**config.mk**
```make
export PLATFORM = asap7
export DESIGN_NAME = ioctrl_sched
export DESIGN_NICKNAME = d
export VERILOG_FILES = /design/src/rtl/ioctrl_sched.sv
export SDC_FILE = /design/constraint.sdc
export NUM_CORES = 1
export LEC_CHECK = 0
export ABC_CLOCK_PERIOD_IN_PS = 420
export BUFFER_PORTS_ARGS = -buffer_cell BUFx2_ASAP7_75t_R
export CAP_MARGIN = 20
export CORE_UTILIZATION = 45
export CORNER = WC
export CTS_CLUSTER_SIZE = 25
export DETAILED_ROUTE_END_ITERATION = 7
export GPL_ROUTABILITY_DRIVEN = 1
export PLACE_DENSITY = 0.8
export SKIP_CTS_REPAIR_TIMING = 1
export SYNTH_ARGS = -nofsm -noshare
export SYNTH_HDL_FRONTEND = slang
export SYNTH_SLANG_ARGS = --single-unit
```
**constraint.sdc**
```tcl
# times in ps, capacitances in fF
create_clock -name CLK -period 420 [get_ports CLK]
set_clock_uncertainty 15 [all_clocks]
set_input_delay 21 -clock CLK [delete_from_list [all_inputs] [get_ports CLK]]
set_output_delay 21 -clock CLK [all_outputs]
set_load 0.5 [all_outputs]
```
**src/rtl/ioctrl_sched.sv**
```systemverilog
// ioctrl_sched: per-frame refresh sequencer for the two I/O chips and arbiter of their shared I/O RAM.
// Build option: define IOCTRL_SCHED_STARVE_GUARD_EN to bound how long the CPU can starve the sequencer.
module ioctrl_sched #(
    parameter int SEQ_LEN   = 16,
    parameter int STALL_MAX = 8
) (
    input  logic       CLK,
    input  logic       RESET,
    input  logic       VBLANK,
    input  logic       CPU_REQ,
    input  logic       CPU_WR,
    input  logic       CPU_CHIP,
    input  logic [5:0] CPU_ADRS,
    input  logic [3:0] CPU_DIN,
    output logic [3:0] CPU_DOUT,
    output logic       CPU_ACK,
    output logic       CPU_WAIT,
    output logic [4:0] SRC_SEL,
    input  logic [3:0] SRC_DATA,
    output logic       RAM_CS,
    output logic       RAM_WE,
    output logic       RAM_CHIP,
    output logic [5:0] RAM_ADRS,
    output logic [3:0] RAM_DIN,
    input  logic [3:0] RAM_DOUT,
    output logic       BUSY,
    output logic       DONE,
    output logic [1:0] dbg_state
);

    // Handshake: CPU_REQ is held until CPU_ACK; a request still high in the
    // ACK cycle is a fresh request and is arbitrated again that cycle.

    typedef enum logic [1:0] {
        S_IDLE  = 2'd0,
        S_CHIP0 = 2'd1,
        S_CHIP1 = 2'd2,
        S_FIN   = 2'd3
    } state_t;

    localparam logic [3:0] LAST_IDX = 4'(SEQ_LEN - 1);

    state_t     state;
    state_t     state_nxt;
    logic [3:0] index;
    logic       pending;
    logic       vblank_prev;
    logic       ack_q;
    logic       ack_rd_q;
    logic [3:0] dout_q;

    logic vblank_rise;
    logic seq_active;
    logic seq_chip;
    logic force_seq;
    logic cpu_grant;
    logic seq_grant;
    logic last_idx;

    assign vblank_rise = VBLANK & ~vblank_prev;
    assign seq_active  = (state == S_CHIP0) || (state == S_CHIP1);
    assign seq_chip    = (state == S_CHIP1) || (state == S_FIN);
    assign last_idx    = (index == LAST_IDX);
    assign cpu_grant   = CPU_REQ & ~force_seq;
    assign seq_grant   = seq_active & ~cpu_grant;

`ifdef IOCTRL_SCHED_STARVE_GUARD_EN
    localparam logic [7:0] STALL_LIMIT = 8'(STALL_MAX);

    logic [7:0] stall_cnt;

    assign force_seq = seq_active && (stall_cnt == STALL_LIMIT);

    // Counts consecutive cycles the active sequencer lost the slot to the CPU.
    always_ff @(posedge CLK) begin
        if (RESET || !seq_active || seq_grant) begin
            stall_cnt <= 8'd0;
        end else begin
            stall_cnt <= stall_cnt + 8'd1;
        end
    end
`else
    logic unused_stall_max;

    // Strict CPU priority: STALL_MAX has no effect in this build.
    assign unused_stall_max = (STALL_MAX > 0);
    assign force_seq        = 1'b0;
`endif

    always_ff @(posedge CLK) begin
        if (RESET) begin
            state <= S_IDLE;
        end else begin
            state <= state_nxt;
        end
    end

    always_comb begin
        state_nxt = state;
        case (state)
            S_IDLE: begin
                if (vblank_rise || pending) begin
                    state_nxt = S_CHIP0;
                end
            end
            S_CHIP0: begin
                if (seq_grant && last_idx) begin
                    state_nxt = S_CHIP1;
                end
            end
            S_CHIP1: begin
                if (seq_grant && last_idx) begin
                    state_nxt = S_FIN;
                end
            end
            default: begin
                state_nxt = S_IDLE;
            end
        endcase
    end

    always_comb begin
        BUSY      = (state != S_IDLE);
        DONE      = (state == S_FIN);
        dbg_state = state;
        SRC_SEL   = BUSY ? {seq_chip, index} : 5'd0;
        CPU_WAIT  = CPU_REQ & seq_grant;
        CPU_ACK   = ack_q;
        CPU_DOUT  = ack_rd_q ? RAM_DOUT : dout_q;
        RAM_CS    = 1'b0;
        RAM_WE    = 1'b0;
        RAM_CHIP  = 1'b0;
        RAM_ADRS  = 6'd0;
        RAM_DIN   = 4'd0;
        if (cpu_grant) begin
            RAM_CS   = 1'b1;
            RAM_WE   = CPU_WR;
            RAM_CHIP = CPU_CHIP;
            RAM_ADRS = CPU_ADRS;
            RAM_DIN  = CPU_DIN;
        end else if (seq_grant) begin
            RAM_CS   = 1'b1;
            RAM_WE   = 1'b1;
            RAM_CHIP = seq_chip;
            RAM_ADRS = {2'b00, index};
            RAM_DIN  = SRC_DATA;
        end
    end

    always_ff @(posedge CLK) begin
        if (RESET) begin
            index <= 4'd0;
        end else if (state == S_IDLE) begin
            index <= 4'd0;
        end else if (seq_grant) begin
            index <= last_idx ? 4'd0 : index + 4'd1;
        end
    end

    // Only one extra pass is remembered; IDLE consumes it and launches the pass.
    always_ff @(posedge CLK) begin
        if (RESET) begin
            pending     <= 1'b0;
            vblank_prev <= 1'b1;
        end else begin
            vblank_prev <= VBLANK;
            if (state == S_IDLE) begin
                pending <= 1'b0;
            end else if (vblank_rise) begin
                pending <= 1'b1;
            end
        end
    end

    // RAM read data arrives the cycle after the grant and is latched for the CPU.
    always_ff @(posedge CLK) begin
        if (RESET) begin
            ack_q    <= 1'b0;
            ack_rd_q <= 1'b0;
            dout_q   <= 4'd0;
        end else begin
            ack_q    <= cpu_grant;
            ack_rd_q <= cpu_grant & ~CPU_WR;
            if (ack_rd_q) begin
                dout_q <= RAM_DOUT;
            end
        end
    end

endmodule

```
# Word-level counts from Yosys, hierarchy flattened
# Cells that the tools add are included.
[word_totals]
register_bits = 14
[classes]
add_sub_neg = 1
n_eq_ne = 7
mux = 16
n_bitwise = 7
reduce_logical = 8
[op_table]
columns = ["op", "n"]
rows = [
  ["$mux 4", 5],
  ["$mux 2", 3],
  ["$mux 6", 1],
  ["$pmux 2 s3", 1],
  ["$mux 1", 5],
  ["$mux 5", 1],
  ["$add 4x1->4 const B", 1],
  ["$and 1x1->1", 4],
  ["$eq 2x2->1 const B", 2],
  ["$eq 4x4->1 const B", 1],
  ["$ne 2x1->1 const B", 2],
  ["$logic_or 1x1->1", 3],
  ["$not 1->1", 3],
  ["$reduce_and 3->1", 1],
  ["$eq 2x1->1 const B", 1],
  ["$logic_not 2->1", 1],
  ["$ne 2x2->1 const B", 1],
  ["$reduce_bool 2->1", 1],
  ["$reduce_or 2->1", 1],
  ["$logic_and 1x1->1", 1],
]

# Depth between registers and ports, before layout
# Gate-level depths: netlist (run 1).
[logic_depth]
depth_word = 6
ltp_mapped = 5
depth_no_buf = 3

# Worst setup path after synthesis (run 1)
# Ideal clock, no wire load.
[synth_timing]
path_type = "register to register"
start = "register state[0], in the netlist dbg_state[0]"
end = "register index[2]"
t_arrival_ps = 270.1
path_slack_ps = 107.4
stages_incl_launch_ff = 6
n_path_buf = 2
cell_sequence = "DFFHQNx1 > BUFx4f > XNOR2x2 > OAI21x1 > OA211x2 > BUFx2"
[synth_via]
elab_chain_len = 3
word_cells_on_any_way = 6
cone_classes = "eq/ne (2); bitwise (1); reduce/logical (3)"
[synth_rtl]
columns = ["item", "line_no", "rtl"]
rows = [
  ["from (decl)", "43", "state_t state;"],
  ["from (signal assigned)", "94", "state <= state_nxt;"],
  ["$eq 2x1->1 / $eq 2x2->1 (equally long branches)", "61", "assign seq_active = (state == S_CHIP0) || (state == S_CHIP1);"],
  ["$logic_or 1x1->1", "61", ""],
  ["$and 1x1->1", "65", "assign seq_grant = seq_active & ~cpu_grant;"],
  ["to (signal assigned)", "156", "index <= last_idx ? 4'd0 : index + 4'd1;"],
  ["to (decl)", "45", "logic [3:0] index;"],
]
# Several ways; a longest one is shown, not always the timed one.
# A chain may end at the register's enable or synchronous reset.

# Final worst setup path (run 1)
[layout_timing]
start = "register state[0], in the netlist dbg_state[0]"
end = "output RAM_ADRS[3]"
[layout_via]
elab_chain_len = 5
word_cells_on_any_way = 6
cone_classes = "eq/ne (2); mux (2); bitwise (1); reduce/logical (1)"
[layout_rtl]
columns = ["item", "line_no", "rtl"]
rows = [
  ["$eq 2x1->1 / $eq 2x2->1 (equally long branches)", "61", ""],
  ["$logic_or 1x1->1 *", "61", ""],
  ["$and 1x1->1 *", "65", ""],
  ["$mux 4 *", "141", "end else if (seq_grant) begin"],
  ["$mux 6 *", "135", "if (cpu_grant) begin"],
  ["to (decl)", "23", "output logic [5:0] RAM_ADRS,"],
]
# Every way passes the cells marked *; elsewhere a longest branch is shown, timed or not.

==> results of run 1 <==
==> worst max-delay path, stage by stage (launching register included) <==
cell and delay, ps:
DFFHQNx2 127, XOR2x2 63, AND2x2 42, AO22x1 43
BUFx2 30
==> area by class of cell <==
cell class | count | area, um^2
Fill cell | 160 | 8.06
Tap cell | 36 | 1.05
Sequential cell | 14 | 4.10
Inverter | 12 | 0.525
Clock buffer | 4 | 0.335
Timing Repair Buffer | 56 | 4.08
Tie cell | 1 | 0.0437
Multi-Input combinational cell | 65 | 6.74
==> registers in the layout, indices dropped and copies added, names as in the netlist <==
register	flops
CPU_ACK	1
ack_rd_q	1
dbg_state	2
dout_q	4
index	4
pending	1
vblank_prev	1
==> cell families after synthesis <==
group                  count (synthesis)  synth area share (%)
AND/OR/NAND/NOR                       40                  30.1
AO/OA/AOI/OAI                         23                  22.6
buffers and inverters                 21                  10.8
flip-flops                            14                  33.5
XOR/XNOR                               2                  2.63
other                                  1                 0.359
==> path summary, 6_finish.rpt <==
kind	slack, ps	startpoint	endpoint
setup / recovery	15	dbg_state[0]	RAM_ADRS[3]
hold / removal	3	VBLANK	vblank_prev
setup reg to reg	104	index[0]	dbg_state[1]
hold reg to reg	95	dout_q[2]	dout_q[2]
==> report_power, final <==
| part | internal, mW | switching, mW | total [mW] |
|---|---|---|---|
| logic | 0.00819 | 0.00523 | 0.0136 |
| clock network | 0.00908 | 0.00986 | 0.0189 |
| registers | 0.0318 | 0.000578 | 0.0324 |
| total | 0.0490 | 0.0157 | 0.0649 |
==> layout by cell type, fill, tap and decap left out <==
| master | count |
|---|---|
| AO22x1 | 8 |
| OR2x2 | 5 |
| AND2x4 | 1 |
| NAND2x1 | 2 |
| OA21x2 | 5 |
| OR5x1 | 1 |
| AND2x2 | 10 |
| INVx1 | 12 |
| OR4x1 | 1 |
| AND3x1 | 4 |
| BUFx4f | 1 |
| XNOR2x2 | 1 |
| AOI21x1 | 1 |
| DFFHQNx1 | 13 |
| NAND2x2 | 1 |
| OAI21x1 | 3 |
| OR3x1 | 3 |
| TIELOx1 | 1 |
| BUFx2 | 59 |
| OA211x2 | 2 |
| XOR2x2 | 1 |
| AO21x1 | 3 |
| OA221x2 | 1 |
| NOR2x1 | 12 |
| DFFHQNx2 | 1 |
==> metal layers <==
| layer | global-route usage (%) | vias up | wire, um |
|---|---|---|---|
| M5 | 3.85 | 0 | 27 |
| M6 | 0 | 0 | 0 |
| M2 | 11.6 | 481 | 85 |
| M3 | 11.4 | 72 | 113 |
| M7 | 0 | - | 0 |
| M1 | - | 428 | - |
| M4 | 3.85 | 35 | 32 |
==> per-stage QoR <==
step	total power, mW	setup WS, ps	std cells	util (%)
final	0.0649	15.3	188	67.7
after global routing	0.0671	4.45	188	67.7
after CTS	0.0646	9.54	182	65.8
after detailed placement	0.0467	87.2	178	64.5
after global placement	0.0466	91.2	178	64.5
after floorplan	0.0409	107	101	-
==> results.md, run 1 <==
- DRT iter0 DRCs: 16
- Overall routing resource usage: 6.18%
- Post-synth ARST share: 0%
- Net count, final: roughly 180
- Syn Nets: 125
- Top cells by area, synth: DFFHQNx1 34%, AO22x1 8.6%, NOR2x1 8.6%, AND2x2 7.2%, INVx1 4.3%
- Total gr overflow: 0
- VDD IR max: approximately 2.3 mV
- Hold slack final: 2.77 ps
- Ys flop type: DFFHQNx1
- Total Wirelength: 259 um
- Clock sinks: 14
- Most frequent cells after synthesis: 14 x DFFHQNx1, 12 x INVx1, 12 x NOR2x1
- Post-synthesis cell type count: 26
- Final Hold Viols: 0
- Worst Tran Pin Value: 97.9 ps
- DRT Pass-1 Iters: 2
- CP Max Fanout: 8
- Reg clk slew, reported paths: 39 ps
- CTS buffer count: 3
- Vias in the first global route: 1030
- Status: complete, no violations
- Hold path depth: 3
- Area of the core: 24.9 um^2
- Rel. slew slack: between 60% and 70%
- Vias: 1016
- FP Rows: 18
- Placer congestion estimate: 0.516
- Final Setup Violations: 0
- Max Root-Sink Buffers: 2
- Power Dens Cells: between 3000 and 4000 nW/um^2
- Drc violations: 0
- CTS H-tree lvls: 1
- IO buf count: 50
- Root Buffer: BUFx2
- Most numerous cell in the Yosys netlist: DFFHQNx1
- Skew-Pair Late Insertion Delay: around 62 ps
- Crit path capture type: output port
- Cells on worst reg2reg path: 3
- Leakage power: about 220 nW
- CTS tree: done
- First-pass GRT wire length: 412 um
- HP Class: in -> reg
- Final Max Slew Viols: 0
- Final ANT Viol Nets: 0
- Antenna cells: 0
- Vias/cell: 5.40
- Post-synthesis sequential area ratio: 33.5%
- Largest net degree at the start of global routing: 20
- Tmin final: 405 ps
- Max cap viols: 0
- DR WL/cell: 1.38 um
- Critical Path RT: 384 ps
- Post-synthesis sequential element count: 14
- Syn. warnings: 1
- Die Area: ~52 um^2
- Die Y: 7.20 um
- Final worst-path cycle share: a little over nine tenths
- Unrepaired setup endpoints after global routing: no
- Mapped cell area: 12.2 um^2
- Syn_area_per_cell: approximately 0.12 um^2
- Cell area after layout: 16.9 um^2
- # IOs: 52
- WP data arrival: between 300 and 400 ps
- Initial Utilization: a little under 50%
- Die width: 7.20 um
- Area Overhead vs Synth: 38.6%
- Crit Path Class: reg -> out
- Cell count after synthesis: about 100
- Share of layout cells above drive strength 1: between 50 and 60%
- Synth top area share: 33.5%
- CP startpoint kind: flop
- Placed cell area: 16.1 um^2
- Setup TNS: 0 ps
- Hpwl dp: roughly 210 um
- Fmax: 2470 MHz
- Synth area leader: DFFHQNx1
Note: power is estimated with default switching activity, not from simulation.
==> run 2, diff against run 1 <==
--- a/config.mk
+++ b/config.mk
@@ -13,7 +13,8 @@
 export CTS_CLUSTER_SIZE = 25
 export DETAILED_ROUTE_END_ITERATION = 7
 export GPL_ROUTABILITY_DRIVEN = 1
-export PLACE_DENSITY = 0.8
+export PLACE_DENSITY_LB_ADDON = 0.08
+export SETUP_SLACK_MARGIN = 5.0
 export SKIP_CTS_REPAIR_TIMING = 1
 export SYNTH_ARGS = -nofsm -noshare
 export SYNTH_HDL_FRONTEND = slang
==> run 2 against run 1 <==
The run now ends with negative hold slack unresolved. Non-clock buffer count shrank 2. Count of clock-buffer cells in the layout decreased by 1. Total power fell by 7.1%. Clock power down 23%.
==> results.md, run 2 (synthesized netlist as in run 1, its figures left out) <==
- Status: finished, violations left
- Failing checks: negative hold slack
- Hold path depth: 4 (+1)
- Vias in the first global route: 1050 (+1.9%)
- DR WL/cell: 1.42 um (+2.8%)
- Share of layout cells above drive strength 1: 57.0% (-0.85 points)
- Drc violations: 0 (unchanged)
- M2 Wirelength: 80 um (-5.9%)
- Root Buffer: BUFx2
- Critical Path RT: 384 ps (about the same)
- Cell area after layout: 16.6 um^2 (-1.6%)
- Crit-path max cell delay: 126 ps (about the same)
- CP Max Fanout: 8 (unchanged)
- WP data arrival: 364 ps (-5 ps)
- Commonest cells after routing, fill and taps aside: 57 x BUFx2, 13 x DFFHQNx1, 12 x INVx1, 12 x NOR2x1, 10 x AND2x2
- Fmax: 2500 MHz (+1.2%)
- Area of the core: 24.9 um^2 (unchanged)
- Pre-CTS WS: 87.7 ps (+0.513 ps)
- CTS tree: done
- Setup TNS: 0 ps (unchanged)
- CTS H-tree lvls: 1 (unchanged)
- Worst Tran Pin Value: 98.3 ps (+0.460 ps)
- Final Hold Viols: 1 (+1)
- Final ANT Viol Nets: 0 (unchanged)
- Antenna cells: 0 (unchanged)
- Clock sinks: 14 (unchanged)
- Seq pwr share: 53.8% (+3.9 points)
- Power Dens Cells: 3630 nW/um^2 (-5.6%)
- FP Rows: 18 (unchanged)
- Leading cell type in the layout, fill and taps excluded: BUFx2
- First-pass GRT wire length: 412 um (unchanged)
- Reg clk slew, reported paths: 35 ps (-4 ps)
- IO buf count: 50 (unchanged)
- Clock Power Share: 24.0% (-5.2 points)
- Max Root-Sink Buffers: 2 (unchanged)
- Util after Layout: 66.6% (-1.1 points)
- Final WS setup: 20.1 ps (+4.80 ps)
- Largest net degree at the start of global routing: 20 (unchanged)
- Rel. slew slack: 69.3% (-0.14 points)
- Switching share of power: 24.0% (-0.12 points)
- Vias: 1001 (-1.5%)
- Cell Int Power: 45.6 uW (-7.0%)
- Total gr overflow: 0 (unchanged)
- Die Area: 51.9 um^2 (unchanged)
- Initial Utilization: 48.8% (unchanged)
- Net load switching power: 14.5 uW (-7.6%)
- Final Max Slew Viols: 0 (unchanged)
- CP startpoint kind: flop
- M4 Wirelength: 18 um (-44%)
- Combinational share of power: 22.2% (+1.3 points)
- VDD IR max: 2.17 mV (-6.8%)
- Die width: 7.20 um (unchanged)
- Overall routing resource usage: 6.23% (+0.044 points)
- DRT iter0 DRCs: 33 (+17)
- Die Y: 7.20 um (unchanged)
- DRT Pass-1 Iters: 3 (+1)
- Crit Path Class: reg -> out
- Leakage power: 219 nW (-2.0%)
- Placed cell area: 16.1 um^2 (unchanged)
- Final worst-path cycle share: 95.2% (-1.1 points)
- Pwr Total: 60.3 uW (-7.1%)
- Max cap viols: 0 (unchanged)
- Hold slack final: -2.62 ps (-5.39 ps)
- CP max stage cell: DFFHQNx2
- Final Setup Violations: 0 (unchanged)
- Area Overhead vs Synth: 36.4%
- Cell breakdown of the critical path: XOR2x2 -> AND2x2 -> AO22x1 -> BUFx2
- # IOs: 52 (unchanged)
- Vias/cell: 5.41 (+0.12%)
- Hpwl dp: 223 um (+3.9%)
- Number of fill cells: 164 (+2.5%)
- Net count, final: 175 (-1.1%)
- Skew-Pair Late Insertion Delay: 60 ps (-2 ps)
- Placer congestion estimate: 0.522 (+1.1%)
- Unrepaired setup endpoints after global routing: no
- Crit path capture type: output port
- Total Wirelength: 262 um (+1.2%)
- Tmin final: 400 ps (-4.80 ps)
- HP Class: in -> reg
- Cells on worst reg2reg path: 3 (unchanged)
- CTS buffer count: 3 (unchanged)
- WL M3: 119 um (+5.3%)
run 2: cell type report:
| type | count | area, um^2 | share of cell area (%) |
|---|---|---|---|
| Multi-Input combinational cell | 65 | 6.74 | 40.6 |
| Sequential cell | 14 | 4.10 | 24.7 |
| Timing Repair Buffer | 54 | 3.94 | 23.7 |
| Tap cell | 36 | 1.05 | 6.32 |
| Inverter | 12 | 0.525 | 3.16 |
| Clock buffer | 3 | 0.219 | 1.32 |
| Tie cell | 1 | 0.0437 | 0.263 |
run 2: stage by stage:
stage,instances,hold slack [ps]
2_1_floorplan,101,-2.68
3_3_place_gp,178,33.4
3_5_place_dp,178,32.4
4_1_cts,181,-38.0
5_1_grt,185,1.53
6_report,185,-2.62
run 2: power groups by stage:
| stage | sequential [mW] | combinational (mW) | clock, mW |
|---|---|---|---|
| after floorplan | 0.0333 | 0.00764 | 0 |
| after global placement | 0.0336 | 0.0129 | 0 |
| after detailed placement | 0.0336 | 0.0131 | 0 |
| after CTS | 0.0324 | 0.0131 | 0.0147 |
| after global routing | 0.0325 | 0.0141 | 0.0152 |
| final | 0.0325 | 0.0134 | 0.0145 |
run 2: layer usage:
| layer | share of wire (%) | global-route usage, % |
|---|---|---|
| M2 | 31 | 10.5 |
| M4 | 6.9 | 3.20 |
| M7 | 0 | 0 |
| M6 | 0 | 0 |
| M5 | 17 | 4.77 |
| M3 | 45 | 12.4 |
run 2: worst paths after layout:
kind	slack, ps	endpoint	start
setup / recovery	20	RAM_ADRS[3]	dbg_state[0]
hold / removal	-3	ack_rd_q	CPU_WR
setup reg to reg	104	dbg_state[0]	index[0]
hold reg to reg	95	dout_q[3]	dout_q[3]
run 2: critical path: cells and delay by family (launching register included):
| kind | cells | cell delay [ps] |
|---|---|---|
| XOR/XNOR | 1 | 63 |
| AO/OA/AOI/OAI | 1 | 42 |
| buffers and inverters | 1 | 30 |
| flip-flops | 1 | 126 |
| AND/OR/NAND/NOR | 1 | 41 |
==> run 3, diff against run 2 <==
--- a/config.mk
+++ b/config.mk
@@ -8,7 +8,7 @@
 export ABC_CLOCK_PERIOD_IN_PS = 420
 export BUFFER_PORTS_ARGS = -buffer_cell BUFx2_ASAP7_75t_R
 export CAP_MARGIN = 20
-export CORE_UTILIZATION = 45
+export CORE_UTILIZATION = 35
 export CORNER = WC
 export CTS_CLUSTER_SIZE = 25
 export DETAILED_ROUTE_END_ITERATION = 7
==> run 3 against run 2 <==
The flow now finishes without violations. Wire length up 0.76%. Global-route usage down 0.96 points. Highest routed layer unchanged. Maximum frequency rose by 1.9%. Flip-flop and latch count did not move. Largest cell class unchanged. Clock power barely moved. Die area grew 20%. Largest power group unchanged.
==> results.md, run 3 (synthesized netlist as in run 1, its figures left out) <==
- Die Y: 7.90 um (+9.7%)
- Hold path depth: 2 (-2)
- Placer congestion estimate: 0.482 (-7.5%)
- Leakage power: 221 nW (+0.76%)
- Die width: 7.90 um (+9.7%)
- Unrepaired setup endpoints after global routing: no
- IO buf count: 50 (unchanged)
- Root Buffer: BUFx2
- Net count, final: 177 (+1.1%)
- Leading cell type in the layout, fill and taps excluded: BUFx2
- First-pass GRT wire length: 408 um (-0.97%)
- Final WS setup: 27.4 ps (+7.27 ps)
- Power Dens Cells: 3600 nW/um^2 (-0.94%)
- Final worst-path cycle share: 93.5% (-1.7 points)
- Max Root-Sink Buffers: 2 (unchanged)
- Total gr overflow: 0 (unchanged)
- Util after Layout: 51.1% (-15 points)
- Area of the core: 33.1 um^2 (+33%)
- M2 Wirelength: 86 um (+7.5%)
- Cells on worst reg2reg path: 4 (+1)
- WL M3: 119 um (unchanged)
- Final Setup Violations: 0 (unchanged)
- CP startpoint kind: flop
- Final Max Slew Viols: 0 (unchanged)
- Crit Path Class: reg -> out
- Vias/cell: 5.21 (-3.7%)
- Drc violations: 0 (unchanged)
- Final Hold Viols: 0 (-1)
- Pwr Total: 60.9 uW (+0.89%)
- M4 Wirelength: 24 um (+33%)
- Critical Path RT: 384 ps (about the same)
- Share of layout cells above drive strength 1: 57.0% (-0.093 points)
- HP Class: in -> reg
- Total Wirelength: 264 um (+0.76%)
- Max cap viols: 0 (unchanged)
- Overall routing resource usage: 5.27% (-0.96 points)
- Skew-Pair Late Insertion Delay: 60 ps (about the same)
- Vias in the first global route: 1080 (+2.9%)
- Commonest cells after routing, fill and taps aside: 59 x BUFx2, 14 x DFFHQNx1, 12 x INVx1, 12 x NOR2x1, 10 x AND2x2
- Hpwl dp: 222 um (-0.31%)
- CTS H-tree lvls: 1 (unchanged)
- WP data arrival: 357 ps (-7 ps)
- Antenna cells: 0 (unchanged)
- DR WL/cell: 1.37 um (-3.4%)
- Initial Utilization: 36.8% (-12 points)
- Rel. slew slack: 69.5% (+0.18 points)
- DRT Pass-1 Iters: 2 (-1)
- Crit-path max cell delay: 115 ps (-11 ps)
- Status: complete, no violations
- Fmax: 2550 MHz (+1.9%)
- Largest net degree at the start of global routing: 20 (unchanged)
- Crit path capture type: output port
- Worst Tran Pin Value: 97.8 ps (-0.566 ps)
- Hold slack final: 2.06 ps (+4.68 ps)
- Setup TNS: 0 ps (unchanged)
- FP Rows: 21 (+3)
- Area Overhead vs Synth: 38.9%
- DRT iter0 DRCs: 23 (-30%)
- CTS buffer count: 3 (unchanged)
- # IOs: 52 (unchanged)
- CP Max Fanout: 7 (-1)
- Pre-CTS WS: 99.8 ps (+12.0 ps)
- Clock sinks: 14 (unchanged)
- Die Area: 62.4 um^2 (+20%)
- VDD IR max: 2.06 mV (-5.0%)
- Vias: 1006 (+0.50%)
- CP max stage cell: DFFHQNx1
- Cell breakdown of the critical path: XOR2x2 -> AND2x2 -> AO22x1 -> BUFx2
- CTS tree: done
- Reg clk slew, reported paths: 36 ps (about the same)
- Tmin final: 393 ps (-7.27 ps)
- Final ANT Viol Nets: 0 (unchanged)
==> run 3: layer usage <==
metal | global-route usage, % | share of wire [%] | vias up
M7 | 0 | 0 | -
M6 | 0 | 0 | 0
M5 | 3.57 | 13 | 0
M4 | 2.62 | 9.1 | 41
M3 | 10.7 | 45 | 60
M2 | 9.16 | 33 | 478
M1 | - | - | 427
==> run 3: critical path, delay by kind of cell, from the launching register on <==
kind            cells  cell delay (ps)
simple gates        1               43
flops               1              115
xor+xnor            1               74
buf+inv             1               27
compound gates      1               36
==> run 3: path summary, 6_finish.rpt <==
path                startpoint     endpoint  slack (ps)
hold reg to reg      dout_q[3]    dout_q[3]          95
hold / removal         CPU_REQ     ack_rd_q           2
setup / recovery  dbg_state[1]  RAM_ADRS[2]          27
setup reg to reg  dbg_state[0]     index[2]         105
==> run 3: metrics by stage <==
stage	area, um^2	cells
after detailed placement	16.3	185
after CTS	16.5	188
after global placement	16.3	185
final	16.9	193
after global routing	16.9	193
after floorplan	12.2	101
==> run 3: cell type report <==
| class | instances | area [um^2] |
|---|---|---|
| clock buffer | 3 | 0.219 |
| fill | 203 | 16.2 |
| inverter | 12 | 0.525 |
| multi-input combinational | 65 | 6.74 |
| sequential | 14 | 4.08 |
| tap | 42 | 1.22 |
| tie | 1 | 0.0437 |
| timing repair buffer | 56 | 4.08 |
==> run 3: power breakdown <==
part	total [mW]	switching, mW	internal [mW]	leakage, nW
Combinational	0.0139	0.00551	0.00822	181
Clock	0.0148	0.00904	0.00575	2.83
Sequential	0.0322	0.000348	0.0318	37.0
